==> src/rtl/axil_pkg.sv <==
// Shared AXI4-Lite types and protection-bit indices.
package axil_pkg;

   localparam int AXI_PROT_W = 3;

   typedef logic [AXI_PROT_W-1:0] axil_prot_t;

   localparam int PROT_PRIV  = 0;
   localparam int PROT_NSEC  = 1;
   localparam int PROT_INSTR = 2;

   // A beat is misaligned for a 32-bit register file when either low address bit is set.
   function automatic logic addr_misaligned(input logic [1:0] addr_lsb);
      return (addr_lsb != 2'b00);
   endfunction

endpackage

==> src/rtl/axil_sync_fifo.sv <==
// Generic single-clock FIFO; pop data is combinational from the head slot, 1-cycle write-to-read.
// Pushes when full and pops when empty are dropped; occupancy drives full/empty.
module axil_sync_fifo #(
   parameter int WIDTH = 36,
   parameter int DEPTH = 4
) (
   input  logic                       ACLK,
   input  logic                       ARESETn,
   input  logic                       push,
   input  logic [WIDTH-1:0]           push_dat,
   input  logic                       pop,
   output logic [WIDTH-1:0]           pop_dat,
   output logic                       full,
   output logic                       empty,
   output logic [$clog2(DEPTH):0]     count,
   output logic [$clog2(DEPTH):0]     count_next
);

   localparam int PW = $clog2(DEPTH);
   localparam int CW = PW + 1;

   logic [WIDTH-1:0] mem [DEPTH];
   logic [PW-1:0]    wr_ptr;
   logic [PW-1:0]    rd_ptr;
   logic             do_push;
   logic             do_pop;

   assign full    = (count == CW'(DEPTH));
   assign empty   = (count == '0);
   assign do_push = push && !full;
   assign do_pop  = pop && !empty;
   assign pop_dat = mem[rd_ptr];

   always_comb begin
      count_next = count;
      case ({do_push, do_pop})
         2'b10:   count_next = count + 1'b1;
         2'b01:   count_next = count - 1'b1;
         default: count_next = count;
      endcase
   end

   // DEPTH is a power of two, so pointer overflow is the modulo wrap.
   always_ff @(posedge ACLK) begin
      if (!ARESETn) begin
         wr_ptr <= '0;
         rd_ptr <= '0;
         count  <= '0;
         for (int i = 0; i < DEPTH; i++) begin
            mem[i] <= '0;
         end
      end else begin
         if (do_push) begin
            mem[wr_ptr] <= push_dat;
            wr_ptr      <= wr_ptr + 1'b1;
         end
         if (do_pop) begin
            rd_ptr <= rd_ptr + 1'b1;
         end
         count <= count_next;
      end
   end

endmodule

==> src/rtl/axil_aw_channel_fifo.sv <==
// AXI4-Lite AW channel buffer; accepted beats reach o_awvalid one cycle later.
// AWREADY is registered !full, so space freed by a pop is offered on the following cycle.
module axil_aw_channel_fifo
   import axil_pkg::*;
#(
   parameter int ADDR_W      = 32,
   parameter int DEPTH       = 4,
   parameter int ALIGN_CHECK = 1
) (
   input  logic                    ACLK,
   input  logic                    ARESETn,
   input  logic                    AWVALID,
   output logic                    AWREADY,
   input  logic [ADDR_W-1:0]       AWADDR,
   input  axil_prot_t              AWPROT,
   output logic                    o_awvalid,
   input  logic                    i_awready,
   output logic [ADDR_W-1:0]       o_awaddr,
   output axil_prot_t              o_awprot,
   output logic                    o_misalign,
   output logic [$clog2(DEPTH):0]  o_count
);

   localparam int CW = $clog2(DEPTH) + 1;
   localparam int FW = ADDR_W + AXI_PROT_W + 1;

   logic          awready_q;
   logic          misalign_in;
   logic          push;
   logic          pop;
   logic          fifo_full;
   logic          fifo_empty;
   logic [FW-1:0] head_dat;
   logic [CW-1:0] count_next;

   assign misalign_in = (ALIGN_CHECK != 0) && addr_misaligned(AWADDR[1:0]);
   assign push        = AWVALID && awready_q && !fifo_full;
   assign pop         = o_awvalid && i_awready;

   assign AWREADY   = awready_q;
   assign o_awvalid = !fifo_empty;
   assign {o_awaddr, o_awprot, o_misalign} = head_dat;

   axil_sync_fifo #(
      .WIDTH (FW),
      .DEPTH (DEPTH)
   ) u_fifo (
      .ACLK       (ACLK),
      .ARESETn    (ARESETn),
      .push       (push),
      .push_dat   ({AWADDR, AWPROT, misalign_in}),
      .pop        (pop),
      .pop_dat    (head_dat),
      .full       (fifo_full),
      .empty      (fifo_empty),
      .count      (o_count),
      .count_next (count_next)
   );

   // Ready looks at next-cycle occupancy so it never depends on AWVALID in the same cycle.
   always_ff @(posedge ACLK) begin
      if (!ARESETn) begin
         awready_q <= 1'b0;
      end else begin
         awready_q <= (count_next < CW'(DEPTH));
      end
   end

endmodule
==> config.mk <==
export PLATFORM = ihp-sg13g2
export DESIGN_NAME = axil_aw_channel_fifo
export DESIGN_NICKNAME = d
export VERILOG_FILES = /design/src/rtl/axil_pkg.sv /design/src/rtl/axil_sync_fifo.sv /design/src/rtl/axil_aw_channel_fifo.sv
export SDC_FILE = /design/constraint.sdc
export NUM_CORES = 1
export LEC_CHECK = 0
export ABC_AREA = 1
export ABC_CLOCK_PERIOD_IN_PS = 2500
export BUFFER_PORTS_ARGS = -buffer_cell sg13g2_buf_4
export CAP_MARGIN = 20
export CORE_AREA = 25 25 197 158
export DETAILED_ROUTE_END_ITERATION = 16
export DIE_AREA = 0 0 222 183
export PLACE_DENSITY = 0.83
export SYNTH_ARGS = -nofsm -noshare
export SYNTH_HDL_FRONTEND = slang
export SYNTH_SLANG_ARGS = --single-unit
export TNS_END_PERCENT = 50
==> constraint.sdc <==
create_clock -name ACLK -period 2.5 [get_ports ACLK]
set_input_delay 0.125 -clock ACLK [delete_from_list [all_inputs] [get_ports ACLK]]
set_output_delay 0.125 -clock ACLK [all_outputs]
set_load 0.05 [all_outputs]
==> impl_metrics.yaml, run 1 <==
run_status:
  outcome: "finished, violations left"
  violations: "max-fanout violations"
timing:
  finalHoldViolations: 0
  slew_headroom_pct: 84.29
  rsz0062_at_grt: "false"
  timing.fmax_mhz: 530.8
  slew_viol_final: 0
  setup_violations: 0
  min_period_ns: 1.884
  skew_ns: 0.008591
  worst_pin_slew_ns: 0.3940
  tns_ns: 0
  timing.final.crit_share_pct: 75.36
  drv_fanout: 1
finish:
  design_area_mm2: 0.01679
  syn_to_final_growth_pct: 27.97
  regArea_mm2: 0.007544
  nets: 1133
  final_cell_mix: "nand2_1, dfrbpq_1, tiehi, o21ai_1, buf_4"
  fill_cells: 919
  drive_above_1_share_pct: 12.66
  n_antenna_cell: 0
  final_common_cell: "nand2_1"
  multi_input_area_mm2: 0.004384
floorplan:
  die_h_um: 183
  start_util_pct: 59.57
  core_area_mm2: 0.02202
  rows: 34
  well_tap_count: 0
  dieArea_mm2: 0.04063
  die_w_um: 222
  io_pins: 80
placement:
  hpwl_um: 19690
  place.gp.congestion: 0.5088
  dpl_cell_area_mm2: 0.01499
  numPortBuffers: 79
logic_synthesis:
  synth_area_leader_cell: "dfrbpq_1"
  ys_types: 22
  synth_sequential_area_ratio_pct: 57.52
  synth.area.top_cells: "dfrbpq_1, nand2_1, o21ai_1"
  synth.avg_cell_area_um2: 16.88
  synth_top_area_share_pct: 57.52
  ys_ff_latch: 154
  netlist_instances: 777
  syn_area_mm2: 0.01312
  yosys_warnings: 1
global_routing:
  grt_pass1_wl_um: 41730
  globalRouteTotalUtil_pct: 8.795
  antenna_found_initial: 0
  grtUsagemetal4_pct: 0.05402
  busiest_layer: "Metal2"
  grt_pass1_vias: 6387
  grtUsagemetal3_pct: 14.57
  grt_overflow: 0
  grt_max_degree: 17
  use_metal2_pct: 21.19
clocking:
  clock_path_buffers: 3
  cts_resized: 0
  htreeDepth: 5
  path_clk_slew_ns: 0.03
  clock-sinks: 154
  clk_latency_ns: 0.37
  cts_made_buffers: 49
  postCtsSetupBuffers: 0
  cts-root-buf: "buf_8"
  cts_tree: "built"
min_path:
  worstHoldPathCells: 3
  hp-class: "in -> reg"
setup_path:
  cp.required_ns: 2.38
  crit_type: "reg -> out"
  crit_path_end: "o_awaddr[14]"
  cp.arrival_ns: 1.76
  critPathMaxFanout: 8
  start_kind: "register"
  crit_path_end_kind: "output port"
  r2r_start: "u_fifo.count[1]"
  worstReg2RegEnd: "u_fifo.mem[0][25]"
  r2r_slack_ns: 0.84
  rr_worst_depth: 8
drt:
  viasPerCell: 5.515
  drc: 0
  wl_per_cell_um: 23.85
  final_antenna_net_count: 0
  drt-pass1-iter-count: 5
  drt_iter0_markers: 287
  via_count: 6056
  wirelength_um: 26190
power_and_ir_drop:
  irDropWorstVdd_mv: 6.162
  p_per_area_mw_per_mm2: 426.1
  power.leakage_uw: 0.4519
flow_run:
  maxCapViolations: 0
-- critical path: stages (launching register included) --
cell	delay (ns)
dfrbpq_1	0.23
buf_1	0.20
buf_1	0.18
buf_1	0.16
buf_1	0.21
a21oi_1	0.14
a22oi_1	0.11
buf_4	0.15
-- logic make-up after synthesis --
group,share of synthesized area (%)
and+or+nand+nor,14.79
AOI/OAI and AO/OA,18.51
DFF,57.52
buffers and inverters,9.019
xor gates and xnor gates,0.1107
other,0.05533
-- synthesized netlist by cell type, drive strengths merged --
cell	n
xnor2	1
nand2b	1
tiehi	1
nor3	3
dfrbpq	154
nor2	8
nand3	7
inv	45
buf	55
o21ai	145
nand2	238
nor2b	4
a22oi	36
a21oi	79
-- state kept, by name, summed over array words and instances, names as in the netlist, named ones only --
register and count:
u_fifo.count 3, AWREADY 1, u_fifo.rd_ptr 2, u_fifo.mem 144, u_fifo.wr_ptr 2
-- area by class of cell --
class                      instances  area share, %
clock inverter                     6         0.1946
multi-input combinational        522          26.11
sequential                       154          44.94
clock buffer                      49          8.960
timing repair buffer             168          11.61
inverter                          45          1.524
tie                              154          6.658
-- worst min path at each step --
stage | start | endpoint
2_1_floorplan | u_fifo.mem[1][10] | u_fifo.mem[1][10]
3_3_place_gp | u_fifo.mem[0][15] | u_fifo.mem[0][15]
3_5_place_dp | u_fifo.mem[2][11] | u_fifo.mem[2][11]
4_1_cts | AWADDR[12] | u_fifo.mem[0][16]
5_1_grt | AWADDR[16] | u_fifo.mem[2][20]
6_report | AWADDR[30] | u_fifo.mem[1][34]
-- stage by stage --
step	hold slack (ns)	utilization, %	power [uW]	setup WS, ns	std cells
after floorplan	0.2670	-	4111	1.223	930
after global routing	0.0007931	76.22	7367	0.4754	1098
after CTS	0.002603	76.22	7169	0.6095	1098
after global placement	0.2774	68.06	4416	0.9270	1027
after detailed placement	0.2814	68.06	4430	0.8508	1027
final	0.01224	76.22	7153	0.6161	1098
-- report_power, final --
| group | internal, uW | switching, uW |
|---|---|---|
| sequential | 3460 | 38.9 |
| clock | 1900 | 828 |
| combinational | 294 | 633 |
| total | 5650 | 1500 |
-- layer usage --
layer	up-vias	wire, um
Metal5	-	24
Metal4	2	779
Metal3	137	12000
Metal2	2710	13380
Metal1	3207	-
-- repair_timing --
| action | 4_1_cts | 5_1_grt |
|---|---|---|
| hold buffers | 16 | 0 |
| setup endpoints to repair | 0 | 0 |
| hold endpoints to repair | 45 | 0 |
(Power assumes the default switching activity.)
==> run 2, diff against run 1 <==
- ABC_CLOCK_PERIOD_IN_PS: 2500 -> 1770
- CORE_AREA: 25 25 197 158 -> 25 25 200 160
- DIE_AREA: 0 0 222 183 -> 0 0 225 185
- PLACE_DENSITY: 0.83 -> 0.81
- clock period: 2.5 -> 1.77 ns (I/O delays scaled with it)
==> impl_metrics.yaml, run 2 (same netlist as run 1, synthesis figures left out) <==
run_status:
  outcome: "finished, violations left"
  violations: "max-fanout violations"
power_and_ir_drop:
  p_switching_uw: 2154
  pwr-share-clk_pct: 38.0
  p_int_uw: 8019
  p_per_area_mw_per_mm2: 590.8
  power_uw: 10170
  pwr-share-comb_pct: 13.4
  irDropWorstVdd_mv: 11.65
  p_sw_share_pct: 21.18
  power_frac_seq_pct: 48.6
  power.leakage_uw: 0.4912
drt:
  drc: 0
  viasPerCell: 5.491
  wirelength_um: 27110
  final_antenna_net_count: 0
  drt_iter0_markers: 350
  wl_per_cell_um: 24.01
  via_count: 6199
  drt-pass1-iter-count: 5
  wl_metal4_um: 961
  wl_metal2_um: 13650
  metal3WireLength_um: 12500
floorplan:
  core_area_mm2: 0.02305
  die_h_um: 185
  dieArea_mm2: 0.04163
  start_util_pct: 56.91
  well_tap_count: 0
  rows: 35
  die_w_um: 225
  io_pins: 80
finish:
  drive_above_1_share_pct: 13.37
  largest_reg_flops: 144
  top_register: "u_fifo.mem"
  n_antenna_cell: 0
  design_area_mm2: 0.01722
  final_cell_mix: "nand2_1, dfrbpq_1, tiehi, o21ai_1, buf_4"
  final_common_cell: "nand2_1"
  syn_to_final_growth_pct: 31.27
  top_regs: "u_fifo.mem x144, u_fifo.count x3"
  nets: 1164
  fill_cells: 1009
min_path:
  hp-class: "in -> reg"
timing:
  drv_fanout: 1
  slew_viol_final: 0
  skew_ns: 0.008467
  worst_pin_slew_ns: 0.4084
  min_period_ns: 1.649
  tns_ns: 0
  slew_headroom_pct: 83.71
  setup_violations: 0
  timing.fmax_mhz: 606.4
  timing.final.crit_share_pct: 93.17
  rsz0062_at_grt: "false"
  finalHoldViolations: 0
global_routing:
  globalRouteTotalUtil_pct: 8.764
  grt_pass1_vias: 6565
  grt_pass1_wl_um: 42580
  antenna_found_initial: 0
  grt_max_degree: 17
  grt_overflow: 0
clocking:
  clk_latency_ns: 0.37
  path_clk_slew_ns: 0.03
  cts_made_buffers: 49
  cts-root-buf: "buf_8"
  htreeDepth: 5
  clock_path_buffers: 3
  clock-sinks: 154
  cts_tree: "built"
setup_path:
  crit_top_cell: "buf_1"
  crit_type: "reg -> out"
  crit_chain: "buf_1 > buf_1 > buf_2 > a21oi_1 > a22oi_1 > buf_4"
  path_buf_inv: 4
  start_kind: "register"
  r2r_slack_ns: 0.26
  slowest_stage: "dfrbpq_1"
  path_delay_family: "buffers and inverters"
  cp.arrival_ns: 1.56
  critPathMaxFanout: 8
  cp.required_ns: 1.68
  crit_path_end_kind: "output port"
  cp_slowest_stage_delay_ns: 0.25
placement:
  numPortBuffers: 79
  hpwl_um: 19950
  place.gp.congestion: 0.5166
  dpl_cell_area_mm2: 0.01509
flow_run:
  maxCapViolations: 0
## run 2: routing by layer
layer	track usage [%]	up-vias	part of all wire, %
Metal5	0	-	0
Metal4	0.3314	0	3.5
Metal3	14.61	165	46
Metal1	-	3265	-
Metal2	20.87	2769	50
## run 2: path summary, 6_finish.rpt
check / startpoint / to / depth (start not counted)
max: register / o_awaddr[25] / 6
min: AWADDR[13] / u_fifo.mem[0][17] / 3
max reg2reg: u_fifo.count[0] / u_fifo.mem[1][23] / 8
min reg2reg: u_fifo.mem[3][24] / u_fifo.mem[3][24] / 2
## run 2: final cells by class
type	count	area [um2]	share of cell area, %
sequential	154	7544	43.81
multi-input combinational	522	4384	25.46
timing repair buffer	199	2382	13.83
clock buffer	49	1504	8.735
tie	154	1118	6.490
inverter	45	255.8	1.486
clock inverter	6	32.66	0.1897
## run 2: timing repair
action | 4_1_cts | 5_1_grt
hold endpoints to repair | 142 | 0
setup buffers | 0 | 0
hold buffers | 36 | 0
endpoints found under the setup margin | 0 | 7
gates resized for setup | 0 | 2
## run 2: worst register-to-register path: stages (launching register included)
cell and delay [ns]:
dfrbpq_1 0.21, nor2_2 0.11, a21oi_2 0.11, buf_1 0.14, a21oi_1 0.28, buf_2 0.21, buf_2 0.17, nand2_1 0.09
o21ai_1 0.06
## run 2: metrics by stage
stage	std cells	hold WS [ns]	util, %	setup WS (ns)
after detailed placement	1038	0.2771	65.47	0.3076
after global routing	1129	0.01889	74.70	0.01043
final	1129	0.009834	74.70	0.1209
after global placement	1038	0.2711	65.47	0.3655
after floorplan	930	0.2400	-	0.4925
after CTS	1129	0.005978	74.69	0.08915
## run 2: power groups by stage
stage	sequential, uW	combinational [uW]	clock, uW
2_1_floorplan	4990	816	0
3_3_place_gp	4980	1280	0
3_5_place_dp	4980	1300	0
4_1_cts	4940	1360	3890
5_1_grt	4950	1490	4050
6_report	4940	1360	3870
==> run 3, diff against run 2 <==
- CELL_PAD_IN_SITES_DETAIL_PLACEMENT: not set -> 0
- CELL_PAD_IN_SITES_GLOBAL_PLACEMENT: not set -> 1
- CORE_AREA: 25 25 200 160 -> 25 25 219 174
- DIE_AREA: 0 0 225 185 -> 0 0 244 199
- PLACE_DENSITY: 0.81 -> not set
- PLACE_DENSITY_LB_ADDON: not set -> 0.1
==> impl_metrics.yaml, run 3 (same netlist as run 1, synthesis figures left out) <==
drt:
  final_antenna_net_count: 0
  wl_metal2_um: 14100
  wl_metal4_um: 440
  drt-pass1-iter-count: 4
  drc: 0
  metal3WireLength_um: 12140
  wirelength_um: 26680
  drt_iter0_markers: 327
  wl_per_cell_um: 23.69
  via_count: 6096
  viasPerCell: 5.414
finish:
  syn_to_final_growth_pct: 31.18
  nets: 1161
  largest_reg_flops: 144
  final_common_cell: "nand2_1"
  top_regs: "u_fifo.mem x144, u_fifo.count x3"
  drive_above_1_share_pct: 13.59
  final_cell_mix: "nand2_1, tiehi, dfrbpq_1, o21ai_1, buf_4"
  n_antenna_cell: 0
  top_register: "u_fifo.mem"
  fill_cells: 1461
  design_area_mm2: 0.01721
timing:
  timing.fmax_mhz: 636.1
  slew_viol_final: 0
  setup_violations: 0
  timing.final.crit_share_pct: 88.81
  drv_fanout: 1
  hold_slack_ns: 0.01053
  tns_ns: 0
  finalHoldViolations: 0
  skew_ns: 0.01476
  rsz0062_at_grt: "false"
  worst_pin_slew_ns: 0.2894
  min_period_ns: 1.572
  slew_headroom_pct: 88.46
floorplan:
  well_tap_count: 0
  die_h_um: 199
  rows: 39
  core_area_mm2: 0.02852
  start_util_pct: 46.00
  dieArea_mm2: 0.04856
  die_w_um: 244
  io_pins: 80
clocking:
  clock_path_buffers: 3
  htreeDepth: 5
  cts-root-buf: "buf_8"
  postCtsSetupBuffers: 0
  clock-sinks: 154
  clk_latency_ns: 0.38
  path_clk_slew_ns: 0.03
  cts_made_buffers: 49
  cts_tree: "built"
power_and_ir_drop:
  p_sw_share_pct: 21.06
  power.leakage_uw: 0.8294
  power_frac_seq_pct: 48.6
  p_int_uw: 8031
  pwr-share-comb_pct: 13.5
  p_per_area_mw_per_mm2: 591.3
  p_switching_uw: 2143
  pwr-share-clk_pct: 37.9
  power_uw: 10170
  irDropWorstVdd_mv: 10.30
setup_path:
  start_kind: "register"
  rr_worst_depth: 8
  cp.arrival_ns: 1.48
  cp.required_ns: 1.68
  crit_type: "reg -> out"
  critPathMaxFanout: 7
  crit_path_end_kind: "output port"
run_status:
  violations: "max-fanout violations"
  outcome: "finished, violations left"
placement:
  numPortBuffers: 79
  place.gp.congestion: 0.4724
  dpl_cell_area_mm2: 0.01508
  hpwl_um: 20420
global_routing:
  globalRouteTotalUtil_pct: 7.379
  grt_max_degree: 17
  antenna_found_initial: 0
  grt_pass1_vias: 6560
  grt_pass1_wl_um: 41890
  grt_overflow: 0
min_path:
  hp-class: "in -> reg"
  worstHoldPathCells: 5
flow_run:
  maxCapViolations: 0
[run 3: cell count changes in the layout (fill, tap and decap cells not counted)]
cell,previous run,this run
dfrbpq_1,154,153
buf_4,81,82
buf_2,13,12
dfrbpq_2,0,1
inv_1,49,48
buf_1,69,66
inv_2,0,1
[run 3: what timing repair did]
item                                    in CTS  in global routing
hold endpoints to repair                   150                  0
endpoints found under the setup margin       0                 10
resized for setup                            0                  4
hold buffers                                36                  0
[run 3: worst paths after layout]
path                startpoint                 to  slack (ns)
max                   register       o_awaddr[16]        0.20
min                    AWVALID   u_fifo.wr_ptr[0]        0.01
max reg2reg    u_fifo.count[0]  u_fifo.mem[0][24]        0.33
min reg2reg  u_fifo.mem[0][18]  u_fifo.mem[0][18]        0.29
[run 3: metrics by stage]
stage	worst slack, ns	util (%)	std cells
after detailed placement	0.3061	52.87	1035
after floorplan	0.4925	-	930
after global placement	0.3619	52.87	1035
after CTS	0.01543	60.32	1126
after global routing	0.07892	60.34	1126
final	0.1980	60.34	1126
[run 3: worst max-delay path, stage by stage (launching register included)]
cell and delay, ns:
dfrbpq_2 0.24, buf_2 0.14, buf_1 0.18, buf_1 0.18, a21oi_1 0.10, a22oi_1 0.12
buf_4 0.16
[run 3: routing by layer]
layer	global-route usage, %	vias to the layer above	share of wire, %
Metal3	12.52	86	45
Metal1	-	3255	-
Metal5	0	-	0
Metal2	17.47	2755	53
Metal4	0.008990	0	1.6
[run 3: layout make-up]
cell class                 instances  area [um2]  area share (%)
tie                              154        1118           6.495
sequential                       154        7546           43.85
clock buffer                      49        1504           8.741
clock inverter                     6       32.66          0.1898
inverter                          45       257.6           1.497
multi-input combinational        522        4384           25.47
timing repair buffer             196        2366           13.75
[run 3: power groups by stage]
stage	clock network, uW	registers, uW	logic [uW]
global route	4060	4950	1500
detailed placement	0	4990	1320
global placement	0	4980	1320
finish	3860	4950	1370
floorplan	0	4990	816
CTS	3900	4950	1380
